This run uses the ASAP7 PDK with modified .lib files. The gates' delay, capacitance and power values were changed, so the results differ from those of the original ASAP7. The other PDK files (.lef, .gds, wire RC) are unchanged.

[config.mk]
export PLATFORM = asap7
export DESIGN_NAME = clk_tick_gen_flat
export DESIGN_NICKNAME = d
export VERILOG_FILES = /design/src/rtl/clk_tick_gen_if.sv /design/src/rtl/clk_tick_gen.sv /design/src/flat_wrapper.sv
export SDC_FILE = /design/constraint.sdc
export NUM_CORES = 1
export LEC_CHECK = 0
export BUFFER_PORTS_ARGS = -buffer_cell BUFx2_ASAP7_75t_R
export CAP_MARGIN = 20
export CELL_PAD_IN_SITES_DETAIL_PLACEMENT = 0
export CELL_PAD_IN_SITES_GLOBAL_PLACEMENT = 1
export CORE_UTILIZATION = 55
export CORNER = WC
export CTS_CLUSTER_DIAMETER = 20
export CTS_CLUSTER_SIZE = 10
export DETAILED_ROUTE_END_ITERATION = 7
export HOLD_SLACK_MARGIN = 2.0
export PLACE_DENSITY = 0.88
export SKIP_LAST_GASP = 1
export SLEW_MARGIN = 25
export SYNTH_ARGS = -nofsm -noshare
export SYNTH_HDL_FRONTEND = slang
export SYNTH_SLANG_ARGS = --single-unit
export WC_NLDM_LIB_FILES = /design/modified/asap7sc7p5t_AO_RVT_SS_nldm_211120.lib /design/modified/asap7sc7p5t_INVBUF_RVT_SS_nldm_220122.lib /design/modified/asap7sc7p5t_OA_RVT_SS_nldm_211120.lib /design/modified/asap7sc7p5t_SIMPLE_RVT_SS_nldm_211120.lib /design/modified/asap7sc7p5t_SEQ_RVT_SS_nldm_220123.lib
[constraint.sdc]
# times in ps, capacitances in fF
create_clock -name clk -period 8020 [get_ports clk]
set_input_delay 0 -clock clk [delete_from_list [all_inputs] [get_ports clk]]
set_output_delay 0 -clock clk [all_outputs]
set_load 2 [all_outputs]
[src/rtl/clk_tick_gen_if.sv]
// clk_tick_gen_if: enable, per-channel divisor load and per-channel
// tick/sq/pend outputs of the tick generator.
interface clk_tick_gen_if #(
   parameter int NUM_CH = 4,
   parameter int CNT_W  = 32
);
   logic                    en;
   logic [NUM_CH*CNT_W-1:0] div_val;
   logic [NUM_CH-1:0]       div_load;
   logic [NUM_CH-1:0]       pend;
   logic [NUM_CH-1:0]       tick;
   logic [NUM_CH-1:0]       sq;

   modport master (
      output en, div_val, div_load,
      input  pend, tick, sq
   );

   modport slave (
      input  en, div_val, div_load,
      output pend, tick, sq
   );
endinterface

[src/rtl/clk_tick_gen.sv]
// clk_tick_gen: multi-channel tick/square generator with runt-free reloads.
// Optional TICK_PHASE_SYNC_EN adds a sync input that phase-aligns all channels.
module clk_tick_gen #(
   parameter int          NUM_CH      = 4,
   parameter int          CNT_W       = 32,
   parameter int unsigned DEFAULT_DIV = 100000000
) (
   input logic clk,
   input logic rst,
`ifdef TICK_PHASE_SYNC_EN
   input logic sync,
`endif
   clk_tick_gen_if.slave bus
);

   localparam logic [CNT_W-1:0] DEF = CNT_W'(DEFAULT_DIV);
   localparam logic [CNT_W-1:0] ONE = CNT_W'(1);

   logic              syn;
   logic [NUM_CH-1:0] pend_v;
   logic [NUM_CH-1:0] tick_v;
   logic [NUM_CH-1:0] sq_v;

`ifdef TICK_PHASE_SYNC_EN
   assign syn = sync;
`else
   assign syn = 1'b0;
`endif

   genvar i;
   for (i = 0; i < NUM_CH; i++) begin : g_ch
      logic [CNT_W-1:0] cnt;
      logic [CNT_W-1:0] act;
      logic [CNT_W-1:0] nxt;
      logic [CNT_W-1:0] act_m;
      logic [CNT_W-1:0] lim;
      logic [CNT_W-1:0] val;
      logic             pend_q;
      logic             tick_q;
      logic             sq_q;
      logic             ld;
      logic             wrap;

      assign val   = bus.div_val[i*CNT_W +: CNT_W];
      assign ld    = bus.div_load[i];
      // divisor 0 behaves as 1, so lim never underflows
      assign act_m = (act == '0) ? ONE : act;
      assign lim   = act_m - ONE;
      assign wrap  = bus.en && (cnt >= lim);

      always_ff @(posedge clk or posedge rst) begin
         if (rst) begin
            cnt    <= '0;
            act    <= DEF;
            nxt    <= DEF;
            pend_q <= 1'b0;
            tick_q <= 1'b0;
            sq_q   <= 1'b0;
         end else begin
            if (syn) begin
               cnt    <= '0;
               sq_q   <= 1'b0;
               tick_q <= 1'b0;
               if (pend_q) begin
                  act    <= nxt;
                  pend_q <= 1'b0;
               end
            end else if (wrap) begin
               cnt    <= '0;
               tick_q <= 1'b1;
               sq_q   <= ~sq_q;
               if (pend_q) begin
                  act    <= nxt;
                  pend_q <= 1'b0;
               end
            end else if (bus.en) begin
               cnt    <= cnt + ONE;
               tick_q <= 1'b0;
            end else begin
               tick_q <= 1'b0;
            end
            // a load in the boundary cycle lands after the old value applies
            if (ld) begin
               nxt    <= val;
               pend_q <= 1'b1;
            end
         end
      end

      assign pend_v[i] = pend_q;
      assign tick_v[i] = tick_q;
      assign sq_v[i]   = sq_q;
   end

   assign bus.pend = pend_v;
   assign bus.tick = tick_v;
   assign bus.sq   = sq_v;

endmodule

[src/flat_wrapper.sv]
// flat-port wrapper written by rule: the top's interface ports become plain ports
module clk_tick_gen_flat 
#(
   parameter int          NUM_CH      = 4,
   parameter int          CNT_W       = 32,
   parameter int unsigned DEFAULT_DIV = 100000000
)
  (clk, rst, bus_en, bus_div_val, bus_div_load, bus_pend, bus_tick, bus_sq);
  clk_tick_gen_if #(.NUM_CH(NUM_CH), .CNT_W(CNT_W)) bus_i ();
  input logic clk;
  input logic rst;
  input wire logic [$bits(bus_i.en)-1:0] bus_en;
  input wire logic [$bits(bus_i.div_val)-1:0] bus_div_val;
  input wire logic [$bits(bus_i.div_load)-1:0] bus_div_load;
  output wire logic [$bits(bus_i.pend)-1:0] bus_pend;
  output wire logic [$bits(bus_i.tick)-1:0] bus_tick;
  output wire logic [$bits(bus_i.sq)-1:0] bus_sq;
  assign bus_i.en = bus_en;
  assign bus_i.div_val = bus_div_val;
  assign bus_i.div_load = bus_div_load;
  assign bus_pend = bus_i.pend;
  assign bus_tick = bus_i.tick;
  assign bus_sq = bus_i.sq;
  clk_tick_gen #(.NUM_CH(NUM_CH), .CNT_W(CNT_W), .DEFAULT_DIV(DEFAULT_DIV)) u_core (.clk(clk), .rst(rst), .bus(bus_i));
endmodule
[asap7_excerpts/config.mk]
# Some lines of asap7/config.mk
# A value set with ?= is a default, which the design's own settings replace.
export DONT_USE_CELLS          = *x1p*_ASAP7* *xp*_ASAP7*
export DONT_USE_CELLS          += SDF* ICG*
export IO_PLACER_H             ?= M4
export IO_PLACER_V             ?= M5
export MIN_ROUTING_LAYER       ?= M2
export MIN_CLK_ROUTING_LAYER   ?= M4
export MAX_ROUTING_LAYER       ?= M7
[asap7_excerpts/tech.lef]
# Some lines of asap7/lef/asap7_tech_1x_201209.lef
LAYER M1
  TYPE ROUTING ;
  DIRECTION VERTICAL ;
  PITCH 0.036 ;
  WIDTH 0.018 ;
END M1
LAYER M2
  TYPE ROUTING ;
  DIRECTION HORIZONTAL ;
  WIDTH 0.018 ;
  PITCH 0.045 0.036 ;
END M2
LAYER M3
  TYPE ROUTING ;
  DIRECTION VERTICAL ;
  PITCH 0.036 ;
  WIDTH 0.018 ;
END M3
LAYER M4
  TYPE ROUTING ;
  DIRECTION HORIZONTAL ;
  PITCH 0.048 ;
  WIDTH 0.024 ;
END M4
LAYER M5
  TYPE ROUTING ;
  DIRECTION VERTICAL ;
  PITCH 0.048 ;
  WIDTH 0.024 ;
END M5
LAYER M6
  TYPE ROUTING ;
  DIRECTION HORIZONTAL ;
  PITCH 0.064 ;
  WIDTH 0.032 ;
END M6
LAYER M7
  TYPE ROUTING ;
  DIRECTION VERTICAL ;
  PITCH 0.064 ;
  WIDTH 0.032 ;
  TYPE ROUTING ;
  DIRECTION VERTICAL ;
END M7
# Some lines of asap7/lef/asap7sc7p5t_28_R_1x_220121a.lef
SITE asap7sc7p5t
  CLASS CORE ;
  SIZE 0.054 BY 0.270 ;
END asap7sc7p5t
[asap7_excerpts/setRC.tcl]
# Some lines of asap7/setRC.tcl
# Resistance in kohm and capacitance in fF, per um of wire. Final timing uses extracted values instead.
set_layer_rc -layer M2 -resistance 4.62311E-02 -capacitance 1.84542E-01
set_layer_rc -layer M3 -resistance 3.63251E-02 -capacitance 1.53955E-01
set_layer_rc -layer M4 -resistance 2.03083E-02 -capacitance 1.89434E-01
set_layer_rc -layer M5 -resistance 1.93005E-02 -capacitance 1.71593E-01
set_layer_rc -layer M6 -resistance 1.18619E-02 -capacitance 1.76146E-01
set_layer_rc -layer M7 -resistance 1.25311E-02 -capacitance 1.47030E-01
set_wire_rc -signal -resistance 3.23151E-02 -capacitance 1.73323E-01
set_wire_rc -clock -resistance 5.13971E-02 -capacitance 1.44549E-01
[asap7_excerpts/modified/cells.lib]
/* modified .lib: these are not the original PDK's values */
/* An excerpt, not the whole library; the values are the modified ones that the flow read. Cells:
   for some kinds of gate, the type with the most instances after synthesis (run 1). Some cells of
   the worst setup path after layout (run 1) are included. Some of that path's arcs have their delay
   table, with only the index points near the path's slews and loads. Of an arc's conditions, only
   those that set its delay on the path are kept. Further tables are examples, with their first few
   index points only. All files have the units and conditions of the first. Other cells, attributes
   and tables are omitted. */
/* /design/modified/asap7sc7p5t_AO_RVT_SS_nldm_211120.lib (modified) */
library (asap7sc7p5t_AO_RVT_SS_nldm_211120) {
  delay_model : table_lookup;
  capacitive_load_unit (1,ff);
  leakage_power_unit : "1pW";
  time_unit : "1ps";
  voltage_unit : "1V";
  input_threshold_pct_fall : 50;
  input_threshold_pct_rise : 50;
  nom_voltage : 0.63;
  output_threshold_pct_fall : 50;
  output_threshold_pct_rise : 50;
  slew_lower_threshold_pct_fall : 10;
  slew_lower_threshold_pct_rise : 10;
  slew_upper_threshold_pct_fall : 90;
  slew_upper_threshold_pct_rise : 90;
  lu_table_template (delay_template_7x7_x1) {
    variable_1 : input_net_transition;
    variable_2 : total_output_net_capacitance;
  }
  cell (AO21x1_ASAP7_75t_R) {
    area : 0.08748;
    leakage_power () {
      value : 2249.75;
    }
    pin (Y) {
      direction : output;
      function : "(A1 * A2) + (B)";
    }
    pin (A1) {
      direction : input;
      capacitance : 0.421895;
    }
    pin (A2) {
      direction : input;
      capacitance : 0.433167;
    }
    pin (B) {
      direction : input;
      capacitance : 0.433896;
    }
  }
  cell (AOI221x1_ASAP7_75t_R) {
    area : 0.20412;
    pin (Y) {
      direction : output;
      function : "(!A1 * !B1 * !C) + (!A1 * !B2 * !C) + (!A2 * !B1 * !C) + (!A2 * !B2 * !C)";
      timing () {
        related_pin : "C";
        timing_sense : negative_unate;
        timing_type : combinational;
        when : "(A1 * !A2 * B1 * !B2)";
        cell_rise (delay_template_7x7_x1) {
          index_1 ("40, 80, 160");
          index_2 ("0.72, 1.44, 2.88");
          values ( \
            "52.6357, 66.963, 93.1112", \
            "64.8791, 83.4727, 113.856", \
            "78.7755, 102.185, 143.856" \
          );
        }
      }
    }
    pin (A1) {
      direction : input;
      capacitance : 0.673124;
    }
    pin (A2) {
      direction : input;
      capacitance : 0.636097;
    }
    pin (B1) {
      direction : input;
      capacitance : 0.67415;
    }
    pin (B2) {
      direction : input;
      capacitance : 0.641431;
    }
    pin (C) {
      direction : input;
      capacitance : 0.669629;
    }
  }
}
/* /design/modified/asap7sc7p5t_INVBUF_RVT_SS_nldm_220122.lib (modified) */
library (asap7sc7p5t_INVBUF_RVT_SS_nldm_211120) {
  lu_table_template (delay_template_7x7_x1) {
    variable_1 : input_net_transition;
    variable_2 : total_output_net_capacitance;
  }
  cell (BUFx2_ASAP7_75t_R) {
    area : 0.0729;
    leakage_power () {
      value : 3111.74;
    }
    pin (Y) {
      direction : output;
      function : "A";
    }
    pin (A) {
      direction : input;
      capacitance : 0.46598;
    }
  }
  cell (BUFx3_ASAP7_75t_R) {
    area : 0.08748;
    pin (Y) {
      direction : output;
      function : "A";
      timing () {
        related_pin : "A";
        timing_sense : positive_unate;
        timing_type : combinational;
        cell_rise (delay_template_7x7_x1) {
          index_1 ("20, 40, 80, 160");
          index_2 ("2.88, 5.76, 11.52, 23.04, 46.08, 92.16");
          values ( \
            "39.2139, 47.7163, 63.78, 95.2904, 157.968, 283.089", \
            "47.7845, 56.2487, 72.301, 103.854, 166.548, 291.68", \
            "60.3037, 68.9915, 85.1665, 116.607, 179.281, 304.43", \
            "77.9229, 86.893, 102.999, 134.609, 197.006, 322.184" \
          );
        }
      }
    }
    pin (A) {
      direction : input;
      capacitance : 0.54069;
    }
  }
  cell (INVx1_ASAP7_75t_R) {
    area : 0.04374;
    leakage_power () {
      value : 735.444;
    }
    pin (Y) {
      direction : output;
      function : "!A";
      timing () {
        related_pin : "A";
        timing_sense : negative_unate;
        timing_type : combinational;
        cell_rise (delay_template_7x7_x1) {
          index_1 ("5, 10");
          index_2 ("0.72, 1.44, 2.88");
          values ( \
            "15.5002, 22.8123, 37.2508", \
            "18.2606, 25.6232, 40.0781" \
          );
        }
      }
    }
    pin (A) {
      direction : input;
      capacitance : 0.677156;
    }
  }
}
/* /design/modified/asap7sc7p5t_OA_RVT_SS_nldm_211120.lib (modified) */
library (asap7sc7p5t_OA_RVT_SS_nldm_211120) {
  lu_table_template (delay_template_7x7_x1) {
    variable_1 : input_net_transition;
    variable_2 : total_output_net_capacitance;
  }
  power_lut_template (power_template_7x7_x1) {
    variable_1 : input_transition_time;
    variable_2 : total_output_net_capacitance;
  }
  cell (OA211x2_ASAP7_75t_R) {
    area : 0.11664;
    pin (Y) {
      direction : output;
      function : "(A1 * B * C) + (A2 * B * C)";
      timing () {
        related_pin : "A2";
        timing_sense : positive_unate;
        timing_type : combinational;
        cell_fall (delay_template_7x7_x1) {
          index_1 ("20, 40");
          index_2 ("1.44, 2.88");
          values ( \
            "102.283, 114.18", \
            "113.587, 125.483" \
          );
        }
      }
    }
    pin (A1) {
      direction : input;
      capacitance : 0.493245;
    }
    pin (A2) {
      direction : input;
      capacitance : 0.524729;
    }
    pin (B) {
      direction : input;
      capacitance : 0.397787;
    }
    pin (C) {
      direction : input;
      capacitance : 0.40892;
    }
  }
  cell (OA21x2_ASAP7_75t_R) {
    area : 0.10206;
    leakage_power () {
      value : 3868.3;
    }
    pin (Y) {
      direction : output;
      function : "(A1 * B) + (A2 * B)";
      internal_power () {
        related_pin : "B";
        when : "(!A1 * A2)";
        rise_power (power_template_7x7_x1) {
          index_1 ("5, 10, 20");
          index_2 ("1.44, 2.88, 5.76");
          values ( \
            "0.185833, 0.193996, 0.201602", \
            "0.183233, 0.191109, 0.198846", \
            "0.178841, 0.185973, 0.193699" \
          );
        }
      }
    }
    pin (A1) {
      direction : input;
      capacitance : 0.559175;
    }
    pin (A2) {
      direction : input;
      capacitance : 0.591787;
    }
    pin (B) {
      direction : input;
      capacitance : 0.579453;
    }
  }
}
/* /design/modified/asap7sc7p5t_SIMPLE_RVT_SS_nldm_211120.lib (modified) */
library (asap7sc7p5t_SIMPLE_RVT_SS_nldm_211120) {
  lu_table_template (delay_template_7x7_x1) {
    variable_1 : input_net_transition;
    variable_2 : total_output_net_capacitance;
  }
  power_lut_template (power_template_7x7_x1) {
    variable_1 : input_transition_time;
    variable_2 : total_output_net_capacitance;
  }
  cell (AND3x1_ASAP7_75t_R) {
    area : 0.08748;
    leakage_power () {
      value : 2518.03;
    }
    pin (Y) {
      direction : output;
      function : "(A * B * C)";
    }
    pin (A) {
      direction : input;
      capacitance : 0.449908;
    }
    pin (B) {
      direction : input;
      capacitance : 0.419129;
    }
    pin (C) {
      direction : input;
      capacitance : 0.418481;
    }
  }
  cell (AND4x1_ASAP7_75t_R) {
    area : 0.10206;
    pin (Y) {
      direction : output;
      function : "(A * B * C * D)";
      timing () {
        related_pin : "C";
        timing_sense : positive_unate;
        timing_type : combinational;
        cell_rise (delay_template_7x7_x1) {
          index_1 ("40, 80, 160, 320");
          index_2 ("1.44, 2.88, 5.76, 11.52");
          values ( \
            "80.5663, 96.2065, 124.177, 177.523", \
            "90.4403, 106.5, 134.714, 188.122", \
            "105.988, 122.245, 150.912, 205.013", \
            "129.74, 146.774, 176.103, 230.377" \
          );
        }
      }
    }
    pin (A) {
      direction : input;
      capacitance : 0.45351;
    }
    pin (B) {
      direction : input;
      capacitance : 0.418972;
    }
    pin (C) {
      direction : input;
      capacitance : 0.415993;
    }
    pin (D) {
      direction : input;
      capacitance : 0.431714;
    }
  }
  cell (MAJx2_ASAP7_75t_R) {
    area : 0.13122;
    leakage_power () {
      value : 4385.76;
    }
    pin (Y) {
      direction : output;
      function : "(A * B) + (A * C) + (B * C)";
      timing () {
        related_pin : "A";
        timing_sense : positive_unate;
        timing_type : combinational;
        cell_rise (delay_template_7x7_x1) {
          index_1 ("5, 10");
          index_2 ("1.44, 2.88, 5.76");
          values ( \
            "36.7836, 43.6154, 55.4461", \
            "38.5531, 45.3659, 57.211" \
          );
        }
      }
    }
    pin (A) {
      direction : input;
      capacitance : 0.617027;
    }
    pin (B) {
      direction : input;
      capacitance : 1.16132;
    }
    pin (C) {
      direction : input;
      capacitance : 0.979709;
    }
  }
  cell (NAND2x1_ASAP7_75t_R) {
    area : 0.08748;
    leakage_power () {
      value : 1346.27;
    }
    pin (Y) {
      direction : output;
      function : "(!A) + (!B)";
      timing () {
        related_pin : "A";
        timing_sense : negative_unate;
        timing_type : combinational;
        cell_rise (delay_template_7x7_x1) {
          index_1 ("5, 10");
          index_2 ("0.72, 1.44, 2.88");
          values ( \
            "29.1357, 38.3742, 56.462", \
            "32.336, 41.6538, 59.8167" \
          );
        }
      }
      internal_power () {
        related_pin : "B";
        rise_power (power_template_7x7_x1) {
          index_1 ("5, 10");
          index_2 ("0.72, 1.44");
          values ( \
            "0.188897, 0.194806", \
            "0.181139, 0.188538" \
          );
        }
      }
    }
    pin (A) {
      direction : input;
      capacitance : 1.07288;
    }
    pin (B) {
      direction : input;
      capacitance : 1.07236;
    }
  }
  cell (NOR2x1_ASAP7_75t_R) {
    area : 0.08748;
    leakage_power () {
      value : 1717.71;
    }
    pin (Y) {
      direction : output;
      function : "(!A * !B)";
      timing () {
        related_pin : "B";
        timing_sense : negative_unate;
        timing_type : combinational;
        cell_fall (delay_template_7x7_x1) {
          index_1 ("40, 80, 160");
          index_2 ("2.88, 5.76");
          values ( \
            "68.8773, 97.5332", \
            "94.1408, 128.703", \
            "130.226, 177.957" \
          );
        }
      }
    }
    pin (A) {
      direction : input;
      capacitance : 1.09064;
    }
    pin (B) {
      direction : input;
      capacitance : 1.10856;
    }
  }
  cell (OR3x1_ASAP7_75t_R) {
    area : 0.08748;
    leakage_power () {
      value : 997.444;
    }
    pin (Y) {
      direction : output;
      function : "(A) + (B) + (C)";
      timing () {
        related_pin : "A";
        timing_sense : positive_unate;
        timing_type : combinational;
        cell_rise (delay_template_7x7_x1) {
          index_1 ("5, 10, 20");
          index_2 ("0.72, 1.44, 2.88");
          values ( \
            "27.3361, 34.2613, 47.5315", \
            "29.8143, 36.7736, 50.1063", \
            "34.7565, 41.6788, 54.86" \
          );
        }
      }
    }
    pin (A) {
      direction : input;
      capacitance : 0.510736;
    }
    pin (B) {
      direction : input;
      capacitance : 0.47514;
    }
    pin (C) {
      direction : input;
      capacitance : 0.475624;
    }
  }
  cell (TIEHIx1_ASAP7_75t_R) {
    area : 0.04374;
    leakage_power () {
      value : 1.10595;
    }
    pin (H) {
      direction : output;
      function : "1";
    }
  }
  cell (XNOR2x2_ASAP7_75t_R) {
    area : 0.16038;
    leakage_power () {
      value : 3443.96;
    }
    pin (Y) {
      direction : output;
      function : "(A * B) + (!A * !B)";
      timing () {
        related_pin : "A";
        timing_sense : positive_unate;
        timing_type : combinational;
        when : "B";
        cell_rise (delay_template_7x7_x1) {
          index_1 ("5, 10");
          index_2 ("1.44, 2.88, 5.76");
          values ( \
            "49.9501, 59.1685, 75.0961", \
            "52.0231, 61.2447, 77.1739" \
          );
        }
      }
    }
    pin (A) {
      direction : input;
      capacitance : 0.99241;
    }
    pin (B) {
      direction : input;
      capacitance : 0.94467;
    }
  }
}
/* /design/modified/asap7sc7p5t_SEQ_RVT_SS_nldm_220123.lib (modified) */
library (asap7sc7p5t_SEQ_RVT_SS_nldm_220123) {
  lu_table_template (delay_template_7x7) {
    variable_1 : input_net_transition;
    variable_2 : total_output_net_capacitance;
  }
  power_lut_template (passive_power_template_7x1) {
    variable_1 : input_transition_time;
  }
  cell (DFFASRHQNx1_ASAP7_75t_R) {
    area : 0.37908;
    leakage_power () {
      value : 5766.32;
    }
    pin (QN) {
      direction : output;
      function : "IQN";
      timing () {
        related_pin : "CLK";
        timing_sense : non_unate;
        timing_type : rising_edge;
        cell_rise (delay_template_7x7) {
          index_1 ("10, 20, 40");
          index_2 ("2.88, 5.76, 11.52");
          values ( \
            "154.248, 189.058, 249.58", \
            "160.064, 194.874, 255.389", \
            "170.857, 205.68, 266.292" \
          );
        }
      }
    }
    pin (CLK) {
      direction : input;
      capacitance : 0.503419;
      internal_power () {
        when : "(!D * !RESETN * !SETN * !QN)";
        rise_power (passive_power_template_7x1) {
          index_1 ("5, 10, 20");
          values ( \
            "0.307789, 0.305509, 0.301899" \
          );
        }
      }
    }
    pin (D) {
      direction : input;
      capacitance : 0.612261;
    }
    pin (RESETN) {
      direction : input;
      capacitance : 0.816669;
    }
    pin (SETN) {
      direction : input;
      capacitance : 1.19064;
    }
    ff (IQN,IQNN) {
      clear : "!SETN";
      clocked_on : "CLK";
      next_state : "!D";
      preset : "!RESETN";
    }
  }
}
The following results are with the modified .lib, not the original.
**Cells and area after synthesis (run 1), for the excerpt's cell types**

Instances and area:

| cell type | count | area of all instances (um2) |
|---|---|---|
| DFFASRHQNx1 | 396 | 150.116 |
| NAND2x1 | 337 | 29.481 |
| OA21x2 | 270 | 27.556 |
| BUFx2 | 209 | 15.236 |
| AND3x1 | 205 | 17.933 |
| INVx1 | 178 | 7.786 |
| AO21x1 | 161 | 14.084 |
| XNOR2x2 | 109 | 17.481 |
| OR3x1 | 109 | 9.535 |
| OA211x2 | 84 | 9.798 |
| AND4x1 | 51 | 5.205 |
| NOR2x1 | 33 | 2.887 |
| BUFx3 | 12 | 1.050 |
| MAJx2 | 11 | 1.443 |
| AOI221x1 | 3 | 0.612 |
| TIEHIx1 | 1 | 0.044 |
| other types (26) | 668 | 83.981 |
| all cells | 2,837 | 394.229 |

**Slew, load and delay along the final worst setup path (run 1)**

Extracted parasitics: loads include the wires, and delays are computed at the effective capacitance, not at the whole load.

- Kind: reg-to-reg
- Clock arrival at the launching flip-flop: 179.1 ps

Arcs:

| cell type | arc | transitions | input wire delay (ps) | input slew (ps) | load (fF) | arc delay (ps) |
|---|---|---|---|---|---|---|
| DFFASRHQNx1 | CLK->QN | rise->rise | 0.0 | 22.5 | 4.92 | 185.7 |
| AND4x1 | C->Y | rise->rise | 0.3 | 144.9 | 3.16 | 121.9 |
| BUFx3 | A->Y | rise->rise | 0.3 | 85.1 | 4.09 | 64.8 |
| BUFx3 | A->Y | rise->rise | 0.5 | 35.9 | 4.36 | 50.2 |
| AND5x1 | D->Y | rise->rise | 0.4 | 35.3 | 8.11 | 160.3 |
| OA211x2 | B->Y | rise->rise | 0.9 | 190.8 | 7.67 | 189.3 |
| AOI21x1 | A2->Y | rise->fall | 0.9 | 136.4 | 1.24 | 65.3 |
| OA33x2 | B1->Y | fall->fall | 0.1 | 73.8 | 1.17 | 133.8 |
| OA211x2 | C->Y | fall->fall | 0.1 | 48.6 | 1.11 | 135.5 |
| OA221x2 | B1->Y | fall->fall | 0.1 | 44.5 | 0.67 | 105.1 |
| OA211x2 | A2->Y | fall->fall | 0.1 | 34.7 | 0.85 | 105.7 |
| AOI221x1 | C->Y | fall->rise | 0.1 | 45.9 | 0.63 | 52.6 |
| BUFx3 | A->Y | rise->rise | 0.0 | 78.2 | 23.15 | 113.1 |
| NOR2x1 | B->Y | rise->fall | 6.6 | 157.6 | 5.43 | 170.9 |
| BUFx3 | A->Y | fall->fall | 0.1 | 187.0 | 22.72 | 127.7 |
| AOI21x1 | A2->Y | fall->rise | 10.7 | 122.7 | 0.98 | 66.2 |

- Arrival time: 2,048.5 ps
- Required time: 8,118.4 ps
- Path slack: 6,070.0 ps

The following results are with the modified .lib, not the original.
==> results of run 1 <==
critical path, stage by stage (launching register included):
cell and delay [ps]:
DFFASRHQNx1 186, AND4x1 122, BUFx3 65, BUFx3 50
AND5x1 160, OA211x2 189, AOI21x1 65, OA33x2 134
OA211x2 135, OA221x2 105, OA211x2 106, AOI221x1 53
BUFx3 113, NOR2x1 171, BUFx3 128, AOI21x1 66
final cells by class:
type	instances	area share, %
sequential	396	31.7
inverter	178	1.69
clock inverter	1	0.0677
timing repair buffer	734	11.8
tie	396	3.66
clock buffer	48	3.12
multi-input combinational	2041	46.5
tap	246	1.51
path summary, 6_finish.rpt:
check | from | endpoint | slack (ps) | cells past startpoint
setup reg to reg | u_core.g_ch[3].act[2]$_DFFE_PP0P_ | u_core.g_ch[3].act[24]$_DFFE_PP1P_ | 6070 | 15
setup / recovery | u_core.g_ch[3].act[2]$_DFFE_PP0P_ | u_core.g_ch[3].act[24]$_DFFE_PP1P_ | 6070 | 15
hold / removal | bus_div_load[0] | u_core.g_ch[0].pend_q$_DFFE_PP0P_ | 17 | 6
min in group asynchronous | rst | u_core.g_ch[3].cnt[19]$_DFFE_PP0P_ | 39 | 6
max in group asynchronous | rst | u_core.g_ch[3].act[22]$_DFFE_PP1P_ | 7639 | 7
hold reg to reg | u_core.g_ch[3].nxt[1]$_DFFE_PP0P_ | u_core.g_ch[3].act[1]$_DFFE_PP0P_ | 136 | 1
state kept, by name, summed over array words and instances, names as in the netlist:
name                count
u_core.g_ch.nxt       128
u_core.g_ch.sq_q        4
u_core.g_ch.pend_q      4
u_core.g_ch.act       128
u_core.g_ch.tick_q      4
u_core.g_ch.cnt       128
layer usage:
layer	share of wire [%]	global-route usage [%]	vias to the layer above	wire, um
M1	-	-	11482	-
M3	53	27.1	1883	4630
M7	0	0	-	0
M4	9.0	2.31	242	775
M6	0	0	0	0
M5	3.3	2.80	0	285
M2	34	27.5	17118	2970
what timing repair did:
item                      CTS  global route
hold buffers              533             0
hold endpoints to repair  344             0
resized for setup           0             0
through the flow:
step                power, mW  cell area (um^2)  hold slack [ps]  std cells  util [%]
finish                  0.273               474             16.8       4040      67.0
global placement        0.198               417             50.9       3444      59.0
CTS                     0.270               472             4.62       4032      66.7
floorplan               0.193               412             39.8       3232         -
global route            0.280               474             8.44       4040      67.0
detailed placement      0.200               418             51.0       3450      59.1
kinds of logic after synthesis:
| logic type | after synthesis | synth area share [%] |
|---|---|---|
| AOI/OAI and AO/OA | 833 | 24.6 |
| other | 1 | 0.0111 |
| buffers and inverters | 399 | 6.11 |
| DFF | 396 | 38.1 |
| adders and majority gates | 11 | 0.366 |
| and+or+nand+nor | 1049 | 24.8 |
| xor gates and xnor gates | 148 | 6.02 |
placed cells by master (no fill, tap or decap), types with 72 or more instances in the layout:
| cell type | Yosys | layout |
|---|---|---|
| OR2x2 | 72 | 72 |
| OA21x2 | 270 | 270 |
| AND2x2 | 92 | 92 |
| OAI21x1 | 74 | 74 |
| AOI21x1 | 100 | 100 |
| BUFx2 | 209 | 680 |
| DFFASRHQNx1 | 396 | 396 |
| XNOR2x2 | 109 | 109 |
| OR3x1 | 109 | 109 |
| AO21x1 | 161 | 156 |
| TIEHIx1 | 1 | 396 |
| INVx1 | 178 | 170 |
| OA211x2 | 84 | 84 |
| AND3x1 | 205 | 205 |
| NAND2x1 | 337 | 337 |
report_power, final:
group          internal (mW)  total [mW]  switching (mW)
Sequential            0.0685      0.0808          0.0109
Combinational         0.0718       0.128          0.0511
Clock                 0.0439      0.0635          0.0191
==> impl_metrics.yaml, run 1 <==
sta:
  hold_viol: 0
  drv_slew: 0
  fmax_mhz: 513
  max_slew_margin_pct: 21.0
  rsz0062_at_grt: "no"
  post-route-min-period_ps: 1950
  setup_tns_ps: 0
  setup_slack_ps: 6070
  tightest_slew_ps: 253
  period_share_pct: 24.3
  setup_viol: 0
  skew_ps: 20.2
logic_synthesis:
  ys_ff_latch: 396
  synthesis.area_um2: 394
  synth_top_area_share_pct: 38.1
  yosysUniqueCellTypes: 42
  async_flop_share_pct: 100
  netlist_top_cells_area: "DFFASRHQNx1, NAND2x1, OA21x2"
  syn_inst: 2837
  yosys-top-cells-count: "DFFASRHQNx1, NAND2x1, OA21x2"
  avgSynthCellArea_um2: 0.139
  synth-main-ff-cell: "DFFASRHQNx1"
  yosysWarningCount: 1
  synth_top_area_cell: "DFFASRHQNx1"
  yosysMostFrequentCell: "DFFASRHQNx1"
  yosysSeqAreaShare_pct: 38.1
clock_network:
  path_clk_slew_ps: 22
  cts_tree: "built"
  htree_levels: 2
  post-cts-setup-buffers: 0
  clockBufferDepth: 3
  insertion_delay_ps: 180
  root_buffer: "BUFx8"
  cts_num_sinks: 396
  cts_buffers: 45
power_and_ir_drop:
  vdd_drop_max_uv: 336
  p_leak_nw: 7200
  cellPowerDensity_nw_per_um2: 575
global_route:
  globalRouteOverflowTotal: 0
  gr-usage-all-layers_pct: 12.3
  grt_max_degree: 65
  grt_pass1_vias: 28572
  grt_pass1_wl_mm: 13.8
detailed_routing:
  drc_errors: 0
  drt-vias-per-instance: 7.61
  first_pass_iters: 4
  via_count: 30725
  routed_wl_mm: 8.66
  ant_nets: 0
  wire_per_inst_um: 2.14
  first_iter_violations: 738
critical_path:
  critPathCaptureType: "flop"
  cp.required_ps: 8118
  crit_arrival_ps: 2048
  startpoint_type: "flop"
  path_class: "flop to flop"
  cp_max_fo: 34
floorplanning:
  design.die.area_um2: 828
  coreArea_um2: 707
  die_h_um: 28.8
  initial_utilization_pct: 55.7
  io_pins: 147
  die_w_um: 28.8
  row_count: 98
min_path:
  hold_class: "primary input to flop"
place:
  place_ws_ps: 6124
  port_buffers: 146
  gp_congestion: 0.571
  place.detailed.hpwl_mm: 5.69
cells_and_area:
  multi_input_area_um2: 220
  drive_above_1_share_pct: 40.8
  regArea_um2: 150
  fillCellCount: 3319
  fin_nets: 3927
  syn_to_final_growth_pct: 20.1
  antennaDiodeCount: 0
run:
  drv_cap: 0
run_status:
  outcome: "finished, final reports clean"
No activity file was read; power rests on OpenSTA's default activity.
==> run 2, diff against run 1 <==
--- a/config.mk
+++ b/config.mk
@@ -9,13 +9,13 @@
 export CAP_MARGIN = 20
 export CELL_PAD_IN_SITES_DETAIL_PLACEMENT = 0
 export CELL_PAD_IN_SITES_GLOBAL_PLACEMENT = 1
-export CORE_UTILIZATION = 55
+export CORE_UTILIZATION = 46
 export CORNER = WC
 export CTS_CLUSTER_DIAMETER = 20
 export CTS_CLUSTER_SIZE = 10
 export DETAILED_ROUTE_END_ITERATION = 7
 export HOLD_SLACK_MARGIN = 2.0
-export PLACE_DENSITY = 0.88
+export PLACE_DENSITY = 0.78
 export SKIP_LAST_GASP = 1
 export SLEW_MARGIN = 25
 export SYNTH_ARGS = -nofsm -noshare
==> constraint.sdc (replaced) <==
# times in ps, capacitances in fF
create_clock -name clk -period 1670 [get_ports clk]
set_input_delay 0 -clock clk [delete_from_list [all_inputs] [get_ports clk]]
set_output_delay 0 -clock clk [all_outputs]
set_load 2 [all_outputs]
The following results are with the modified .lib, not the original.
==> impl_metrics.yaml, run 2 (synthesis gave the netlist of run 1 again) <==
run_status:
  outcome: "finished, final reports clean"
critical_path:
  cp_max_fo: 32
  rr_worst_depth: 13
  crit_arrival_ps: 1696
  path_class: "flop to flop"
  cp.required_ps: 1775
  critPathCaptureType: "flop"
  r2r-end: "u_core.g_ch[3].act[9]$_DFFE_PP0P_"
  reg2reg_setup_slack_ps: 79
  startpoint_type: "flop"
  r2r_start: "u_core.g_ch[3].act[6]$_DFFE_PP0P_"
detailed_routing:
  drc_errors: 0
  wire_per_inst_um: 2.11
  via_count: 30307
  m4WireLength_um: 681
  wl_m3_mm: 4.43
  first_pass_iters: 4
  routed_wl_mm: 8.66
  first_iter_violations: 708
  wl_m2_mm: 3.33
  drt-vias-per-instance: 7.38
  ant_nets: 0
power_and_ir_drop:
  seqPwrFrac_pct: 29.6
  cellPowerDensity_nw_per_um2: 2670
  switching_power_uw: 391
  clockPowerShare_pct: 23.4
  intPower_uw: 879
  p_leak_nw: 7380
  p_comb_share_pct: 47.0
  switching_share_pct: 30.6
  vdd_drop_max_uv: 1110
cells_and_area:
  final_cell_mix: "BUFx2, DFFASRHQNx1, TIEHIx1"
  antennaDiodeCount: 0
  syn_to_final_growth_pct: 21.4
  reg.largest.list: "u_core.g_ch.act x128, u_core.g_ch.cnt x128, u_core.g_ch.nxt x128"
  fin_nets: 3970
  layout_commonest_cell: "BUFx2"
  fillCellCount: 4179
  drive_above_1_share_pct: 41.4
  fin_util_pct: 56.2
sta:
  tightest_slew_ps: 237
  setup_tns_ps: 0
  skew_ps: 19.3
  post-route-min-period_ps: 1591
  rsz0062_at_grt: "no"
  setup_viol: 0
  fmax_mhz: 629
  hold_viol: 0
  drv_slew: 0
  max_slew_margin_pct: 25.9
  period_share_pct: 95.3
min_path:
  holdPathEnd: "u_core.g_ch[1].pend_q$_DFFE_PP0P_"
  hold_depth: 6
  hp-start: "bus_div_load[1]"
  hold_class: "primary input to flop"
place:
  gp_congestion: 0.589
  port_buffers: 146
  place.detailed.hpwl_mm: 5.95
clock_network:
  clockBufferDepth: 3
  path_clk_slew_ps: 23
  insertion_delay_ps: 180
  htree_levels: 2
  root_buffer: "BUFx8"
  cts_buffers: 45
  cts_num_sinks: 396
  cts_tree: "built"
floorplanning:
  coreArea_um2: 852
  initial_utilization_pct: 46.3
  design.die.area_um2: 978
  die_h_um: 31.3
  die_w_um: 31.3
  row_count: 108
  io_pins: 147
run:
  drv_cap: 0
global_route:
  grt_pass1_wl_mm: 13.9
  gr-usage-all-layers_pct: 10.6
  grt_max_degree: 68
  grt_pass1_vias: 28216
  globalRouteOverflowTotal: 0
## run 2: repair_timing
item / 4_1_cts / 5_1_grt
endpoints found under the hold margin: 304 / 0
hold buffers: 533 / 0
setup buffers: 0 / 0
## run 2: power groups by stage
| stage | Sequential, mW | Combinational [mW] | Clock (mW) |
|---|---|---|---|
| global route | 0.382 | 0.625 | 0.311 |
| CTS | 0.378 | 0.595 | 0.302 |
| finish | 0.378 | 0.601 | 0.299 |
| floorplan | 0.369 | 0.527 | 0 |
| global placement | 0.383 | 0.558 | 0 |
| detailed placement | 0.383 | 0.568 | 0 |
## run 2: per-stage QoR
stage	hold WS [ps]	setup slack [ps]	instance area [um^2]	cells	total power [mW]
3_5_place_dp	61.8	93.1	423	3514	0.951
5_1_grt	7.20	18.2	478	4107	1.32
4_1_cts	3.22	82.1	476	4095	1.28
3_3_place_gp	62.3	102	422	3510	0.941
2_1_floorplan	39.8	195	412	3232	0.896
6_report	19.2	79.1	478	4107	1.28
## run 2: critical path, cell delays in order, from the launching register on
cell	delay, ps
DFFASRHQNx1	176
AND5x2	125
AND5x1	127
BUFx3	72
OA211x2	157
AO21x1	104
AOI21x1	32
AO32x1	133
AO32x1	123
OA211x2	107
AOI221x1	96
NOR2x1	73
BUFx3	115
AOI21x1	65
## run 2: final cells by class
type / count / area (um^2) / area share [%]
Sequential cell: 396 / 150 / 31.4
Clock inverter: 1 / 0.350 / 0.0731
Timing Repair Buffer: 777 / 60.1 / 12.6
Clock buffer: 47 / 14.5 / 3.02
Tap cell: 271 / 7.90 / 1.65
Multi-Input combinational cell: 2041 / 220 / 46.0
Tie cell: 396 / 17.3 / 3.62
Inverter: 178 / 8.15 / 1.70
## run 2: routing by layer
layer	vias to the layer above	GRT usage [%]	part of all wire (%)
M5	0	1.86	2.5
M2	17043	25.2	38
M3	1514	22.4	51
M7	-	0	0
M6	0	0	0
M4	183	1.99	7.9
M1	11567	-	-
## run 2: how the worst max path moves through the flow
stage | start | end | slack [ps]
after floorplan | u_core.g_ch[3].act[29]$_DFFE_PP0P_ | u_core.g_ch[3].act[0]$_DFFE_PP0P_ | 195
after global placement | u_core.g_ch[3].act[6]$_DFFE_PP0P_ | u_core.g_ch[3].act[4]$_DFFE_PP0P_ | 102
after detailed placement | u_core.g_ch[3].act[6]$_DFFE_PP0P_ | u_core.g_ch[3].act[0]$_DFFE_PP0P_ | 93
after CTS | u_core.g_ch[3].act[6]$_DFFE_PP0P_ | u_core.g_ch[3].act[9]$_DFFE_PP0P_ | 82
after global routing | u_core.g_ch[3].act[6]$_DFFE_PP0P_ | u_core.g_ch[3].act[25]$_DFFE_PP0P_ | 18
final | u_core.g_ch[3].act[6]$_DFFE_PP0P_ | u_core.g_ch[3].act[9]$_DFFE_PP0P_ | 79
==> run 3, diff against run 2 <==
--- a/config.mk
+++ b/config.mk
@@ -5,11 +5,12 @@
 export SDC_FILE = /design/constraint.sdc
 export NUM_CORES = 1
 export LEC_CHECK = 0
+export ABC_AREA = 1
 export BUFFER_PORTS_ARGS = -buffer_cell BUFx2_ASAP7_75t_R
 export CAP_MARGIN = 20
 export CELL_PAD_IN_SITES_DETAIL_PLACEMENT = 0
 export CELL_PAD_IN_SITES_GLOBAL_PLACEMENT = 1
-export CORE_UTILIZATION = 46
+export CORE_UTILIZATION = 45
 export CORNER = WC
 export CTS_CLUSTER_DIAMETER = 20
 export CTS_CLUSTER_SIZE = 10
The following results are with the modified .lib, not the original.
==> impl_metrics.yaml, run 3 <==
run_status:
  outcome: "finished, final reports clean"
sta:
  period_share_pct: 94.7
  max_slew_margin_pct: 30.3
  drv_slew: 0
  skew_ps: 19.5
  fmax_mhz: 633
  tightest_slew_ps: 223
  setup_slack_ps: 89.1
  post-route-min-period_ps: 1581
  rsz0062_at_grt: "no"
  hold_viol: 0
  setup_viol: 0
  setup_tns_ps: 0
  holdWs_ps: 4.17
cells_and_area:
  fin_nets: 4037
  reg.largest.list: "u_core.g_ch.act x128, u_core.g_ch.cnt x128, u_core.g_ch.nxt x128"
  layout_commonest_cell: "BUFx2"
  drive_above_1_share_pct: 41.2
  final_cell_mix: "BUFx2, AND2x2, DFFASRHQNx1, TIEHIx1, INVx1"
  fillCellCount: 4396
  antennaDiodeCount: 0
  syn_to_final_growth_pct: 19.0
  design_area_um2: 466
critical_path:
  cp-startpoint: "u_core.g_ch[1].act[4]$_DFFE_PP0P_"
  r2r_start: "u_core.g_ch[1].act[4]$_DFFE_PP0P_"
  critPathCaptureType: "flop"
  r2r-end: "u_core.g_ch[1].act[29]$_DFFE_PP0P_"
  reg2reg_setup_slack_ps: 89
  cp_max_fo: 33
  startpoint_type: "flop"
  cp.required_ps: 1803
  critPathTopFamily: "simple AND/OR/NAND/NOR gates"
  crit_arrival_ps: 1714
  path_class: "flop to flop"
  crit_path_max_incr_delay_ps: 172
  slowest_stage: "DFFASRHQNx1"
  crit_buf_inv: 6
  cpMostUsedCell: "AOI21x1"
  crit_path_cell_trace: "AND2x2 -> AND2x2 -> AND2x2 -> AND2x4 -> AOI21x1 -> BUFx2 -> BUFx2 -> AND3x1 -> XOR2x2 -> INVx1 -> AOI21x1 -> AOI21x1 -> OAI21x1 -> AND2x2 -> OAI21x1 -> AOI21x1 -> BUFx6f -> BUFx16f -> BUFx16f -> AOI21x1 -> OR2x2"
  rr_worst_depth: 21
floorplanning:
  die_h_um: 31.5
  row_count: 108
  design.die.area_um2: 991
  initial_utilization_pct: 45.6
  die_w_um: 31.5
  io_pins: 147
  coreArea_um2: 858
place:
  gp_congestion: 0.560
  place_ws_ps: 127
  port_buffers: 146
  place.detailed.hpwl_mm: 5.11
  place_area_um2: 411
power_and_ir_drop:
  cellPowerDensity_nw_per_um2: 1580
  p_leak_nw: 8130
  vdd_drop_max_uv: 814
logic_synthesis:
  synthesis.area_um2: 391
  ys_ff_latch: 396
  netlist_top_cells_area: "DFFASRHQNx1, AND2x2, AND3x1"
  avgSynthCellArea_um2: 0.130
  synth_top_area_cell: "DFFASRHQNx1"
  yosysUniqueCellTypes: 33
  synth-main-ff-cell: "DFFASRHQNx1"
  yosysSeqAreaShare_pct: 38.4
  async_flop_share_pct: 100
  synth_top_area_share_pct: 38.4
  yosys-top-cells-count: "AND2x2, DFFASRHQNx1, INVx1"
  syn_inst: 3008
  yosysMostFrequentCell: "AND2x2"
  yosysWarningCount: 1
global_route:
  grt_pass1_wl_mm: 12.2
  gr-usage-all-layers_pct: 8.87
  grt_pass1_vias: 26353
  grt_max_degree: 83
  globalRouteOverflowTotal: 0
detailed_routing:
  ant_nets: 0
  wl_m3_mm: 3.79
  first_iter_violations: 600
  drt-vias-per-instance: 6.48
  first_pass_iters: 4
  routed_wl_mm: 7.25
  wire_per_inst_um: 1.74
  wl_m2_mm: 2.86
  m4WireLength_um: 400
  via_count: 27046
  routed.top_layer: "M5"
  drc_errors: 0
clock_network:
  cts_num_sinks: 396
  clockBufferDepth: 3
  cts_buffers: 45
  cts_tree: "built"
  path_clk_slew_ps: 22
  insertion_delay_ps: 181
  root_buffer: "BUFx8"
  htree_levels: 2
min_path:
  hold_class: "primary input to flop"
  holdPathEnd: "u_core.g_ch[0].cnt[1]$_DFFE_PP0P_"
  hp-start: "bus_en"
  hold_depth: 5
run:
  drv_cap: 0
[run 3: area by class of cell]
type                    instances  area (um^2)  share of cell area (%)
clock buffers                  48         14.8                    3.17
clock inverters                 1        0.321                  0.0689
inverters                     382         17.2                    3.69
multi-input cells            1977          203                    43.6
flip-flops and latches        396          150                    32.2
well taps                     271         7.90                    1.70
tie cells                     396         17.3                    3.72
repair buffers                704         54.8                    11.8
[run 3: repair_timing]
action	CTS	global route
hold buffers	501	2
hold endpoints to repair	324	4
setup buffers	0	0
[run 3: worst reg2reg max path: stages, from the launching register on]
cell	delay, ps
DFFASRHQNx1	172
AND2x2	85
AND2x2	60
AND2x2	66
AND2x4	59
AOI21x1	74
BUFx2	80
BUFx2	54
AND3x1	74
XOR2x2	88
INVx1	34
AOI21x1	49
AOI21x1	69
OAI21x1	56
AND2x2	65
OAI21x1	41
AOI21x1	62
BUFx6f	89
BUFx16f	68
BUFx16f	69
AOI21x1	55
OR2x2	67
[run 3: worst max path at each step]
stage / slack (ps) / cells after the start / end
after floorplan: 280 / 1 / u_core.g_ch[0].act[13]$_DFFE_PP1P_
final: 89 / 21 / u_core.g_ch[1].act[29]$_DFFE_PP0P_
after CTS: 117 / 19 / u_core.g_ch[1].act[7]$_DFFE_PP0P_
after detailed placement: 127 / 19 / u_core.g_ch[1].act[29]$_DFFE_PP0P_
after global placement: 145 / 17 / u_core.g_ch[2].act[21]$_DFFE_PP1P_
after global routing: 26 / 21 / u_core.g_ch[1].act[29]$_DFFE_PP0P_
[run 3: cells by family after synthesis]
group | after synthesis | share of synthesized area [%]
adder cells (fa/ha/maj) | 42 | 1.41
XOR/XNOR | 187 | 7.68
buffers and inverters | 634 | 9.66
AND/OR/NAND/NOR | 1231 | 28.6
other | 1 | 0.0112
flip-flops | 396 | 38.4
AO/OA/AOI/OAI | 517 | 14.3
[run 3: power by group]
part | internal [mW] | leakage (nW) | switching, mW
logic | 0.0732 | 6140 | 0.0558
registers | 0.286 | 1460 | 0.0113
clock network | 0.211 | 536 | 0.0918
[run 3: stage by stage]
step           utilization [%]  power (mW)  instances
5_1_grt                   54.3       0.758       4175
2_1_floorplan                -       0.410       3403
6_report                  54.3       0.737       4175
3_5_place_dp              47.9       0.415       3609
4_1_cts                   53.9       0.740       4159
3_3_place_gp              47.7       0.413       3600
[run 3: routing by layer]
| layer | up-vias | track usage [%] |
|---|---|---|
| M1 | 10911 | - |
| M2 | 15065 | 20.3 |
| M3 | 893 | 19.3 |
| M4 | 177 | 1.60 |
| M5 | 0 | 1.79 |
| M6 | 0 | 0 |
| M7 | - | 0 |
